===== config.mk =====
export PLATFORM = ihp-sg13g2
export DESIGN_NAME = bus_rr_arbit
export DESIGN_NICKNAME = d
export VERILOG_FILES = /design/src/rtl/bus_pkg.sv /design/src/rtl/bus_rr_pick.sv /design/src/rtl/bus_rr_arbit.sv
export SDC_FILE = /design/constraint.sdc
export NUM_CORES = 1
export LEC_CHECK = 0
export ABC_AREA = 1
export BUFFER_PORTS_ARGS = -buffer_cell sg13g2_buf_2
export CAP_MARGIN = 20
export CORE_UTILIZATION = 45
export DETAILED_ROUTE_END_ITERATION = 12
export GPL_ROUTABILITY_DRIVEN = 0
export PLACE_DENSITY = 0.67
export SETUP_SLACK_MARGIN = 0.15
export SLEW_MARGIN = 10
export SYNTH_ARGS = -nofsm -noshare
export SYNTH_HDL_FRONTEND = slang
export SYNTH_SLANG_ARGS = --single-unit

===== constraint.sdc =====
create_clock -name clk -period 2.5 [get_ports clk]
set_input_delay 0 -clock clk [delete_from_list [all_inputs] [get_ports clk]]
set_output_delay 0 -clock clk [all_outputs]
set_load 0.05 [all_outputs]

===== src/rtl/bus_pkg.sv =====
// bus_pkg
// Shared definitions for the bus blocks: the default master count, the
// default per-grant hold limit and the arbiter FSM state encoding.
package bus_pkg;

    localparam int NUM_M    = 4;
    localparam int MAX_HOLD = 16;

    typedef enum logic [1:0] {
        IDLE = 2'd0,
        OWN  = 2'd1,
        GAP  = 2'd2
    } bus_state_t;

endpackage


===== src/rtl/bus_rr_pick.sv =====
// bus_rr_pick
// Combinational round-robin selector. Starting one position after
// last_owner and wrapping modulo NUM_M, returns the first asserted
// request bit.
// Ports:
//   req        - request vector, one bit per master
//   last_owner - index of the most recent owner (search starts after it)
//   valid      - high when any request bit is set
//   index      - index of the selected master (0 when valid is low)
module bus_rr_pick #(
    parameter  int NUM_M = 4,
    localparam int ID_W  = (NUM_M > 1) ? $clog2(NUM_M) : 1
) (
    input  logic [NUM_M-1:0] req,
    input  logic [ID_W-1:0]  last_owner,
    output logic             valid,
    output logic [ID_W-1:0]  index
);

    int              j;
    logic [ID_W-1:0] jx;

    always_comb begin
        valid = 1'b0;
        index = '0;
        j     = 0;
        jx    = '0;
        // Offsets 1..NUM_M visit every master once; last_owner itself is
        // checked last so it only wins when nobody else is asking.
        for (int i = 1; i <= NUM_M; i++) begin
            j  = (int'(last_owner) + i) % NUM_M;
            jx = ID_W'(j);
            if (!valid && req[jx]) begin
                valid = 1'b1;
                index = jx;
            end
        end
    end

endmodule


===== src/rtl/bus_rr_arbit.sv =====
// bus_rr_arbit
// Round-robin bus arbiter with a bounded hold time. A granted master owns
// the bus until it pulses m_done, drops its request, or reaches MAX_HOLD
// cycles of ownership. Every release is followed by a one-cycle GAP with
// no grant before the next owner is selected.
// Ports:
//   clk      - clock, all state changes on the rising edge
//   reset_n  - synchronous active-low reset
//   m_req    - per-master level request
//   m_done   - per-master end-of-transfer pulse (only the owner's bit counts)
//   m_grant  - registered one-hot grant, or all-zero
//   grant_id - index of current owner, 0 when no grant
//   bus_busy - high exactly when m_grant is nonzero
//   timeout  - one-cycle pulse in the GAP after a forced release
module bus_rr_arbit #(
    parameter  int NUM_M    = bus_pkg::NUM_M,
    parameter  int MAX_HOLD = bus_pkg::MAX_HOLD,
    localparam int ID_W     = (NUM_M > 1) ? $clog2(NUM_M) : 1,
    localparam int HC_W     = (MAX_HOLD > 1) ? $clog2(MAX_HOLD) : 1
) (
    input  logic             clk,
    input  logic             reset_n,
    input  logic [NUM_M-1:0] m_req,
    input  logic [NUM_M-1:0] m_done,
    output logic [NUM_M-1:0] m_grant,
    output logic [ID_W-1:0]  grant_id,
    output logic             bus_busy,
    output logic             timeout
);

    import bus_pkg::*;

    bus_state_t       state_q, state_d;
    logic [NUM_M-1:0] grant_q, grant_d;
    logic [ID_W-1:0]  id_q, id_d;
    logic             busy_q, busy_d;
    logic             to_q, to_d;
    logic [ID_W-1:0]  last_q, last_d;
    logic [HC_W-1:0]  hold_q, hold_d;

    logic             pick_valid;
    logic [ID_W-1:0]  pick_idx;
    logic             own_req;
    logic             own_done;
    logic             at_max;

    bus_rr_pick #(
        .NUM_M (NUM_M)
    ) u_pick (
        .req        (m_req),
        .last_owner (last_q),
        .valid      (pick_valid),
        .index      (pick_idx)
    );

    // Only the owner's request/done bits matter while in OWN.
    assign own_req  = m_req[id_q];
    assign own_done = m_done[id_q];
    assign at_max   = (hold_q == HC_W'(MAX_HOLD - 1));

    always_comb begin
        state_d = state_q;
        grant_d = '0;
        id_d    = '0;
        busy_d  = 1'b0;
        to_d    = 1'b0;
        last_d  = last_q;
        hold_d  = hold_q;

        case (state_q)
            IDLE, GAP: begin
                hold_d = '0;
                if (pick_valid) begin
                    state_d           = OWN;
                    grant_d[pick_idx] = 1'b1;
                    id_d              = pick_idx;
                    busy_d            = 1'b1;
                    last_d            = pick_idx;
                end else begin
                    state_d = IDLE;
                end
            end

            OWN: begin
                if (own_done || !own_req || at_max) begin
                    state_d = GAP;
                    hold_d  = '0;
                    // Timeout flags only a forced release: the master still
                    // wanted the bus and had not finished.
                    to_d    = at_max && own_req && !own_done;
                end else begin
                    grant_d = grant_q;
                    id_d    = id_q;
                    busy_d  = 1'b1;
                    hold_d  = hold_q + 1'b1;
                end
            end

            default: begin
                state_d = IDLE;
                hold_d  = '0;
            end
        endcase
    end

    always_ff @(posedge clk) begin
        if (!reset_n) begin
            state_q <= IDLE;
            grant_q <= '0;
            id_q    <= '0;
            busy_q  <= 1'b0;
            to_q    <= 1'b0;
            // Start as if the last master owned the bus so M0 wins first.
            last_q  <= ID_W'(NUM_M - 1);
            hold_q  <= '0;
        end else begin
            state_q <= state_d;
            grant_q <= grant_d;
            id_q    <= id_d;
            busy_q  <= busy_d;
            to_q    <= to_d;
            last_q  <= last_d;
            hold_q  <= hold_d;
        end
    end

    assign m_grant  = grant_q;
    assign grant_id = id_q;
    assign bus_busy = busy_q;
    assign timeout  = to_q;

endmodule

==> out/metrics.cfg, run 1 <==
[critical_path]
crit_required_ps=2550
startpoint_type=flip-flop
arrival_ps=1400
cp-startpoint=last_q[0]
reg2reg_from=last_q[0]
critPathCaptureType=flip-flop
worstSetupPathType=reg -> reg
worstPathMaxFanout=6

[clocking]
ctsResizeCount=0
cts_buffer_depth=2
cts.reportedPaths.clkPinSlew_ps=50
numCtsBuffers=5
cts.sinks=16
cts_tree=built
htreeDepth=2
ctsHoldBuffers=1
clock_latency_ps=180
clockRootBuffer=buf_2
cts_setup_buffers=0

[timing]
finalCritPeriodShare_pct=53.8
drv_fanout=0
tightest_slew_ps=246
finalSetupViolations=0
final.min_clock_period_ps=1340
fin_worst_skew_ps=9.02
fmax_mhz=744
hold_viol=0
setup_slack_ps=1160
finalMaxSlewViolations=0
slew-limit-headroom_pct=90.2
rsz0062_at_grt=no
fin_setup_tns_ps=0

[finish]
nNetsFinal=177
layout-drive-gt1-share_pct=29.1
final_cell_mix=24 x nand2_1, 22 x buf_2, 16 x dfrbpq_1, 16 x tiehi
antenna-diode-count=0
final_common_cell=nand2_1
area_growth_syn_to_layout_pct=16.6

[pwr]
p_leak_uw=0.113
worst_ir_drop_vdd_v=0.00350
p_per_area_mw_per_mm2=495

[global_routing]
grt_pass1_vias=841
antenna_found_initial=0
grt.overflow.total=0
grt_pass1_wl_um=4830
grt_usage_pct=4.77
grt_max_degree=9

[route]
metal2_length_um=1560
drt-wirelength-per-cell_um=17.6
wl_metal4_um=69
drtIter0Drc=80
vias=829
drtAntennaViolNets=0
drc=0
drt_wl_total_um=2900
route.metal3.wl_um=1270
viasPerCell=5.02
drt_first_pass_iters=4

[floorplanning]
start_util_pct=46.8
core_region_area_mm2=0.00377
die_h_um=97.7
rows=16
die_area_mm2=0.00954
tap_cells=0
ios=18
die_width_um=97.7

[place]
dp_slack_ps=1150
dp_hpwl_um=2410
port_buffers=17

[outcome]
outcome=finished clean

[flow_run]
maxCapViolCount=0

[worst_hold_path]
holdCritStartpoint=m_done[2]
min_path_type=in -> reg

[synthesis]
synthesis.area_mm2=0.00177
synth_cells=126
synth.distinct_cells=21
ys_seq_area_share_pct=44.4
ys_ff_latch=16
ys_warn_count=1
syn_avg_cell_area_um2=14.0

-- sequential cells by signal (all words and copies together) (netlist names) --
register	count
state_q	2
timeout	1
hold_q	4
grant_id	2
m_grant	4
last_q	2
bus_busy	1
-- kinds of logic (layout without fill, tap and decap cells) --
family | after synthesis | in the layout | synth area share (%)
AO/OA/AOI/OAI | 15 | 15 | 8.01
XOR/XNOR | 2 | 2 | 1.64
AND/OR/NAND/NOR | 75 | 75 | 37.8
buffers and inverters | 17 | 41 | 7.80
flip-flops | 16 | 16 | 44.4
other | 1 | 16 | 0.411
-- path summary, 6_finish.rpt --
path / slack, ps / depth (start not counted) / endpoint
worst min-delay path: 150 / 4 / hold_q[1]
worst min register to register: 270 / 1 / hold_q[0]
worst max register to register: 1160 / 11 / m_grant[2]
worst max-delay path: 1160 / 11 / m_grant[2]
-- cell type report --
type	count	area (µm²)
Fill cell	230	1710
Multi-Input combinational cell	92	838
Sequential cell	16	784
Timing Repair Buffer	20	185
Tie cell	16	116
Inverter	16	92.5
Clock buffer	5	45.4
-- report_power, final --
part           switching (µW)  internal (µW)
combinational             302            158
clock                    54.3           39.5
sequential               35.6            430
total                     392            628
-- synth_stat cells --
| cell type | instances | share of area [%] |
|---|---|---|
| xnor2_1 | 1 | 0.82 |
| inv_1 | 13 | 4.0 |
| nor2b_2 | 1 | 0.72 |
| nor3_1 | 7 | 3.6 |
| nor2_1 | 12 | 4.9 |
| xor2_1 | 1 | 0.82 |
| nor2_2 | 8 | 4.9 |
| a21oi_2 | 1 | 0.82 |
| and2_1 | 1 | 0.51 |
| a21oi_1 | 11 | 5.6 |
| nand4_1 | 2 | 1.2 |
| inv_2 | 3 | 1.2 |
| nand2_2 | 13 | 8.0 |
| nand3_1 | 4 | 2.1 |
| dfrbpq_1 | 16 | 44 |
| tiehi | 1 | 0.41 |
| nand3b_1 | 2 | 1.4 |
| nand2_1 | 24 | 9.9 |
| buf_16 | 1 | 2.6 |
| nand2b_1 | 1 | 0.51 |
| o21ai_1 | 3 | 1.5 |
-- per-stage QoR --
step           cells  area, µm²  power (µW)  hold WS [ps]  util (%)
5_1_grt          165       2060        1100           160      54.6
3_5_place_dp     159       2000         933           174      53.0
3_3_place_gp     159       2000         926           170      53.0
6_report         165       2060        1020           146      54.6
4_1_cts          165       2060        1030           127      54.6
2_1_floorplan    141       1880         861          69.0         -
-- critical path: stages (launching register included) --
cell and delay, ps:
dfrbpq_1 250, buf_1 200, inv_2 80, nor2_1 110
nor3_1 70, nor2_2 80, nand2_2 60, nor2_2 90
nor2_2 50, nor2b_2 80, nand2_1 70, a21oi_1 70
-- routing by layer --
layer,GRT usage (%),share of wire (%),vias up
Metal1,-,-,471
Metal2,12.4,54,346
Metal3,7.31,44,12
Metal4,0,2.4,0
Metal5,0,0,-
(Power assumes the default switching activity.)
==> inputs of run 2 (changes only) <==
- PLACE_DENSITY: 0.67 -> 0.69
- clock period: 2.5 -> 1.15 ns (I/O delays scaled with it)
==> run 2 against run 1 <==
Sequential power grew 120%. Count of clock-buffer cells in the layout increased by 3. Critical endpoint is now grant_id[1]. Routed wire length increased by 13%. Hold slack worse by 75 ps. Critical path type unchanged. Cell area increased by 13%. Core utilization increased by 7.4 points. Sequential share of layout area down 4.1 points. Non-clock buffer count increased by 20. Total power rose to 2.5 times the previous value. Critical path depth decreased by 1. Cell count increased by 14%. Sequential cell count did not move.
==> out/metrics.cfg, run 2 (same netlist as run 1, synthesis figures left out) <==
[critical_path]
rr_worst_depth=10
reg2reg_to=grant_id[1]
worstSetupPathType=reg -> reg
crit_required_ps=1210
worstPathMaxFanout=6
critPathCaptureType=flip-flop
r2r_slack_ps=1
startpoint_type=flip-flop
arrival_ps=1210
reg2reg_from=last_q[0]

[pwr]
power_uw=2580
p_switching_uw=1010
p_sw_share_pct=39.0
clkPwrFrac_pct=9.6
internal-power_uw=1580
p_seq_share_pct=39.6
p_per_area_mw_per_mm2=1100
pwr-share-comb_pct=50.7
worst_ir_drop_vdd_v=0.0140
p_leak_uw=0.0975

[timing]
fin_setup_tns_ps=0
finalSetupViolations=0
drv_fanout=0
fin_worst_skew_ps=13.9
hold_viol=0
finalCritPeriodShare_pct=99.9
fmax_mhz=871
final.min_clock_period_ps=1150
tightest_slew_ps=172
holdWs_ps=71.1
rsz0062_at_grt=yes
slew-limit-headroom_pct=93.2
finalMaxSlewViolations=0

[clocking]
htreeDepth=2
clockRootBuffer=buf_2
cts_tree=built
numCtsBuffers=5
cts.reportedPaths.clkPinSlew_ps=60
cts_buffer_depth=2
clock_latency_ps=190
cts.sinks=16

[floorplanning]
tap_cells=0
die_area_mm2=0.00954
start_util_pct=46.8
ios=18
die_width_um=97.7
core_region_area_mm2=0.00377
die_h_um=97.7
rows=16

[finish]
nFillCells=225
layout-drive-gt1-share_pct=38.8
antenna-diode-count=0
area_growth_syn_to_layout_pct=32.3
finalInstanceArea_mm2=0.00234
nNetsFinal=197
final_cell_mix=25 x buf_2, 21 x nand2_1, 21 x buf_1
final_common_cell=buf_2

[worst_hold_path]
min_path_type=in -> reg
hold_end=m_grant[2]
holdCritStartpoint=reset_n
hold_depth=3

[global_routing]
grt.overflow.total=0
grt_pass1_wl_um=5120
grt_pass1_vias=912
grt_usage_pct=4.98
antenna_found_initial=0
grt_max_degree=9

[place]
dp_hpwl_um=2330
port_buffers=17
place_area_mm2=0.00204

[route]
drt_first_pass_iters=4
drtAntennaViolNets=0
drt_wl_total_um=3270
drc=0
viasPerCell=4.90
drtIter0Drc=38
vias=922
drt-wirelength-per-cell_um=17.4

[flow_run]
maxCapViolCount=0

[outcome]
outcome=finished clean

==> run 2: cell count changes in the layout (fill, tap and decap cells not counted), moves of 4 or more <==
cell	change
buf_1	+19
a21oi_1	-5
a21oi_2	+5
dfrbpq_1	-5
dfrbpq_2	+5
nor3_1	-4
nor3_2	+4
==> run 2: repair_timing <==
action                                  in CTS  in global routing
setup buffers                                7                 11
hold buffers                                 1                  0
pin swaps                                    7                 14
endpoints found under the hold margin        2                  0
endpoints found under the setup margin      10                 13
gates resized for setup                      4                 16
cloned                                       0                  0
==> run 2: layout make-up <==
class,count,area (µm²),share of cell area [%]
Multi-Input combinational cell,92,916,39.2
Sequential cell,16,793,33.9
Timing Repair Buffer,40,352,15.1
Tie cell,16,116,4.97
Inverter,16,94.3,4.03
Clock buffer,8,67.1,2.87
==> run 2: critical path: stages (launching register included) <==
cell and delay (ps):
dfrbpq_2 210, buf_8 90, xnor2_1 120, nand2_2 60, nand3_1 120, nor2_2 110, nor2_2 60, nor2b_2 70
buf_2 100, a21oi_1 30, nor2_1 60
==> run 2: worst max-delay path by stage <==
stage,slack (ps),endpoint,startpoint,depth (start not counted)
floorplan,150,m_grant[1],grant_id[1],8
global placement,40,m_grant[3],last_q[0],10
detailed placement,30,m_grant[3],last_q[0],10
CTS,70,m_grant[3],last_q[0],9
global route,-70,grant_id[1],last_q[0],10
finish,1,grant_id[1],last_q[0],10
==> run 2: power groups by stage <==
stage               clock network, µW  logic, µW  registers [µW]
floorplan                           0        737            1140
global placement                    0       1030            1020
detailed placement                  0       1050            1030
CTS                               250       1110            1020
global route                      283       1450            1040
finish                            248       1310            1020
==> run 2: metrics by stage <==
| stage | std cells | utilization (%) | setup WS [ps] |
|---|---|---|---|
| after floorplan | 141 | - | 153 |
| after global placement | 161 | 54.1 | 39.9 |
| after detailed placement | 161 | 54.1 | 31.7 |
| after CTS | 177 | 57.9 | 73.7 |
| after global routing | 188 | 62.0 | -69.3 |
| final | 188 | 62.0 | 1.24 |
==> run 2: metal layers <==
layer	track usage [%]	routed length, µm	up-vias
Metal2	13.1	1870	401
Metal5	0	0	-
Metal3	7.50	1360	6
Metal1	-	-	515
Metal4	0	34	0
==> inputs of run 3 (changes only) <==
- ABC_AREA: 1 -> default
- CORE_AREA: default -> 18 18 81 84
- CORE_UTILIZATION: 45 -> default
- DIE_AREA: default -> 0 0 99 102
- PLACE_DENSITY: 0.69 -> default
==> run 3 against run 2 <==
Count of clock-buffer cells in the layout unchanged. Sequential power decreased by 20%. Cell count shrank 30%. Combinational power fell by 85%. Cell area shrank 19%. Critical path depth is 5 lower. Critical endpoint is now m_grant[1]. Global-route usage decreased by 0.91 points. Hold slack gained 56 ps. Die area is 5.9% higher. Largest power group is now sequential cells.
==> out/metrics.cfg, run 3 <==
[route]
route.metal3.wl_um=1160
vias=706
drt_first_pass_iters=4
wl_metal4_um=35
drt_wl_total_um=2610
metal2_length_um=1420
drt-wirelength-per-cell_um=19.8
drc=0
drtAntennaViolNets=0
drtIter0Drc=45
viasPerCell=5.35

[floorplanning]
tap_cells=0
start_util_pct=37.8
ios=18
die_width_um=99
rows=17
die_area_mm2=0.0101
die_h_um=102
core_region_area_mm2=0.00401

[timing]
rsz0062_at_grt=no
finalMaxSlewViolations=0
finalCritPeriodShare_pct=78.7
hold_viol=0
slew-limit-headroom_pct=87.3
final.min_clock_period_ps=906
fin_worst_skew_ps=4.31
fin_setup_tns_ps=0
drv_fanout=0
tightest_slew_ps=318
fmax_mhz=1100
finalSetupViolations=0

[synthesis]
ys_top_cells_by_count=16 x dfrbpq_1, 13 x o21ai_1, 7 x nand3_1
synth.distinct_cells=26
synth_top_area_share_pct=51.7
ys_warn_count=1
ys_ff_latch=16
ys_seq_area_share_pct=51.7
synth_top_area_cell=dfrbpq_1
synth_cells=88
synthTopCellsByArea=dfrbpq_1 52%, o21ai_1 7.8%, nand3_1 4.2%
synthesis.area_mm2=0.00152
yosysMostFrequentCell=dfrbpq_1
ys.flop_type=dfrbpq_1
syn_avg_cell_area_um2=17.2

[pwr]
internal-power_uw=993
worst_ir_drop_vdd_v=0.00216
clkPwrFrac_pct=19.2
pwr-share-comb_pct=15.8
p_leak_uw=0.136
p_sw_share_pct=20.9
p_switching_uw=263
p_per_area_mw_per_mm2=662
p_seq_share_pct=65.0

[place]
place_inst=121
port_buffers=17
dp_hpwl_um=2050

[critical_path]
worstSetupPathType=reg -> reg
critPathBufInv=1
critPathMaxStageDelay_ps=230
worstPathCellList=mux2_2, and2_1, a221oi_1, buf_2, o21ai_1
cp_top_family=flip-flops
critPathCaptureType=flip-flop
crit_required_ps=1230
worstPathMaxFanout=5
arrival_ps=980
cp_slowest_cell=dfrbpq_1
startpoint_type=flip-flop

[global_routing]
grt_pass1_wl_um=4280
antenna_found_initial=0
grt.overflow.total=0
grt_pass1_vias=734
grt_usage_pct=4.07
grt_max_degree=9

[finish]
final_cell_mix=23 x buf_2, 16 x tiehi, 15 x dfrbpq_1
final_common_cell=buf_2
layout-drive-gt1-share_pct=23.5
ff_latch_area_um2=786
instances_no_fill=132
nNetsFinal=141
antenna-diode-count=0
multi_input_area_um2=693
nFillCells=264
area_growth_syn_to_layout_pct=25.1

[clocking]
numCtsBuffers=5
htreeDepth=2
cts_buffer_depth=2
clockRootBuffer=buf_2
clock_latency_ps=190
cts_tree=built
cts.sinks=16
cts.reportedPaths.clkPinSlew_ps=50

[outcome]
outcome=finished clean

[worst_hold_path]
min_path_type=in -> reg

[flow_run]
maxCapViolCount=0

run 3: cell types whose count changed in the layout (fill, tap and decap cells not counted), moves of 7 or more:
cell / delta
nand2_1: -20
o21ai_1: +10
nand2_2: -16
buf_1: -16
inv_1: -7
nor2_2: -11
run 3: final timing paths:
kind	startpoint	end	slack (ps)	depth (start not counted)
worst max-delay path	last_q[1]	m_grant[1]	240	5
worst min-delay path	m_req[0]	m_grant[0]	130	3
worst max register to register	last_q[1]	m_grant[1]	240	5
worst min register to register	m_grant[3]	m_grant[3]	290	2
run 3: repair_timing:
item | CTS | global route
setup endpoints to repair | 0 | 11
resized for setup | 0 | 1
endpoints found under the hold margin | 1 | 0
hold buffers | 1 | 0
setup buffers | 0 | 2
run 3: area by class of cell:
cell class | instances | area share (%)
multi-input combinational | 65 | 36.5
timing repair buffer | 22 | 11.0
tie | 16 | 6.12
sequential | 16 | 41.4
clock buffer | 8 | 3.54
inverter | 5 | 1.43
run 3: metrics by stage:
stage	cell area [µm²]	utilization (%)	setup slack (ps)	power (µW)	hold WS, ps
floorplan	1630	-	161	959	80.7
global placement	1790	44.6	230	1010	194
detailed placement	1790	44.6	216	1020	201
CTS	1870	46.7	200	1260	145
global route	1900	47.3	156	1310	138
finish	1900	47.3	244	1260	128
run 3: tightest hold or removal path, cell delays in order:
cell and delay [ps]:
buf_2 90, o21ai_1 130, o21ai_1 70
run 3: power by group through the flow:
stage,Combinational (µW),Clock [µW],Sequential (µW)
after global routing,220,276,819
after global placement,188,0,826
after floorplan,102,0,857
after CTS,193,248,816
final,198,241,816
after detailed placement,190,0,827
run 3: kinds of logic after synthesis:
| kind of cell | after synthesis | share of synthesized area, % |
|---|---|---|
| compound gates | 22 | 14.4 |
| xor+xnor | 3 | 2.87 |
| buf+inv | 6 | 2.39 |
| flops | 16 | 51.7 |
| mux | 3 | 5.14 |
| other cells | 1 | 0.478 |
| simple gates | 37 | 23.1 |
run 3: metal layers:
layer	global-route usage, %	share of wire, %	vias to the layer above
Metal1	-	-	395
Metal5	0	0	-
Metal4	0	1.3	0
Metal3	6.39	44	6
Metal2	10.2	54	305
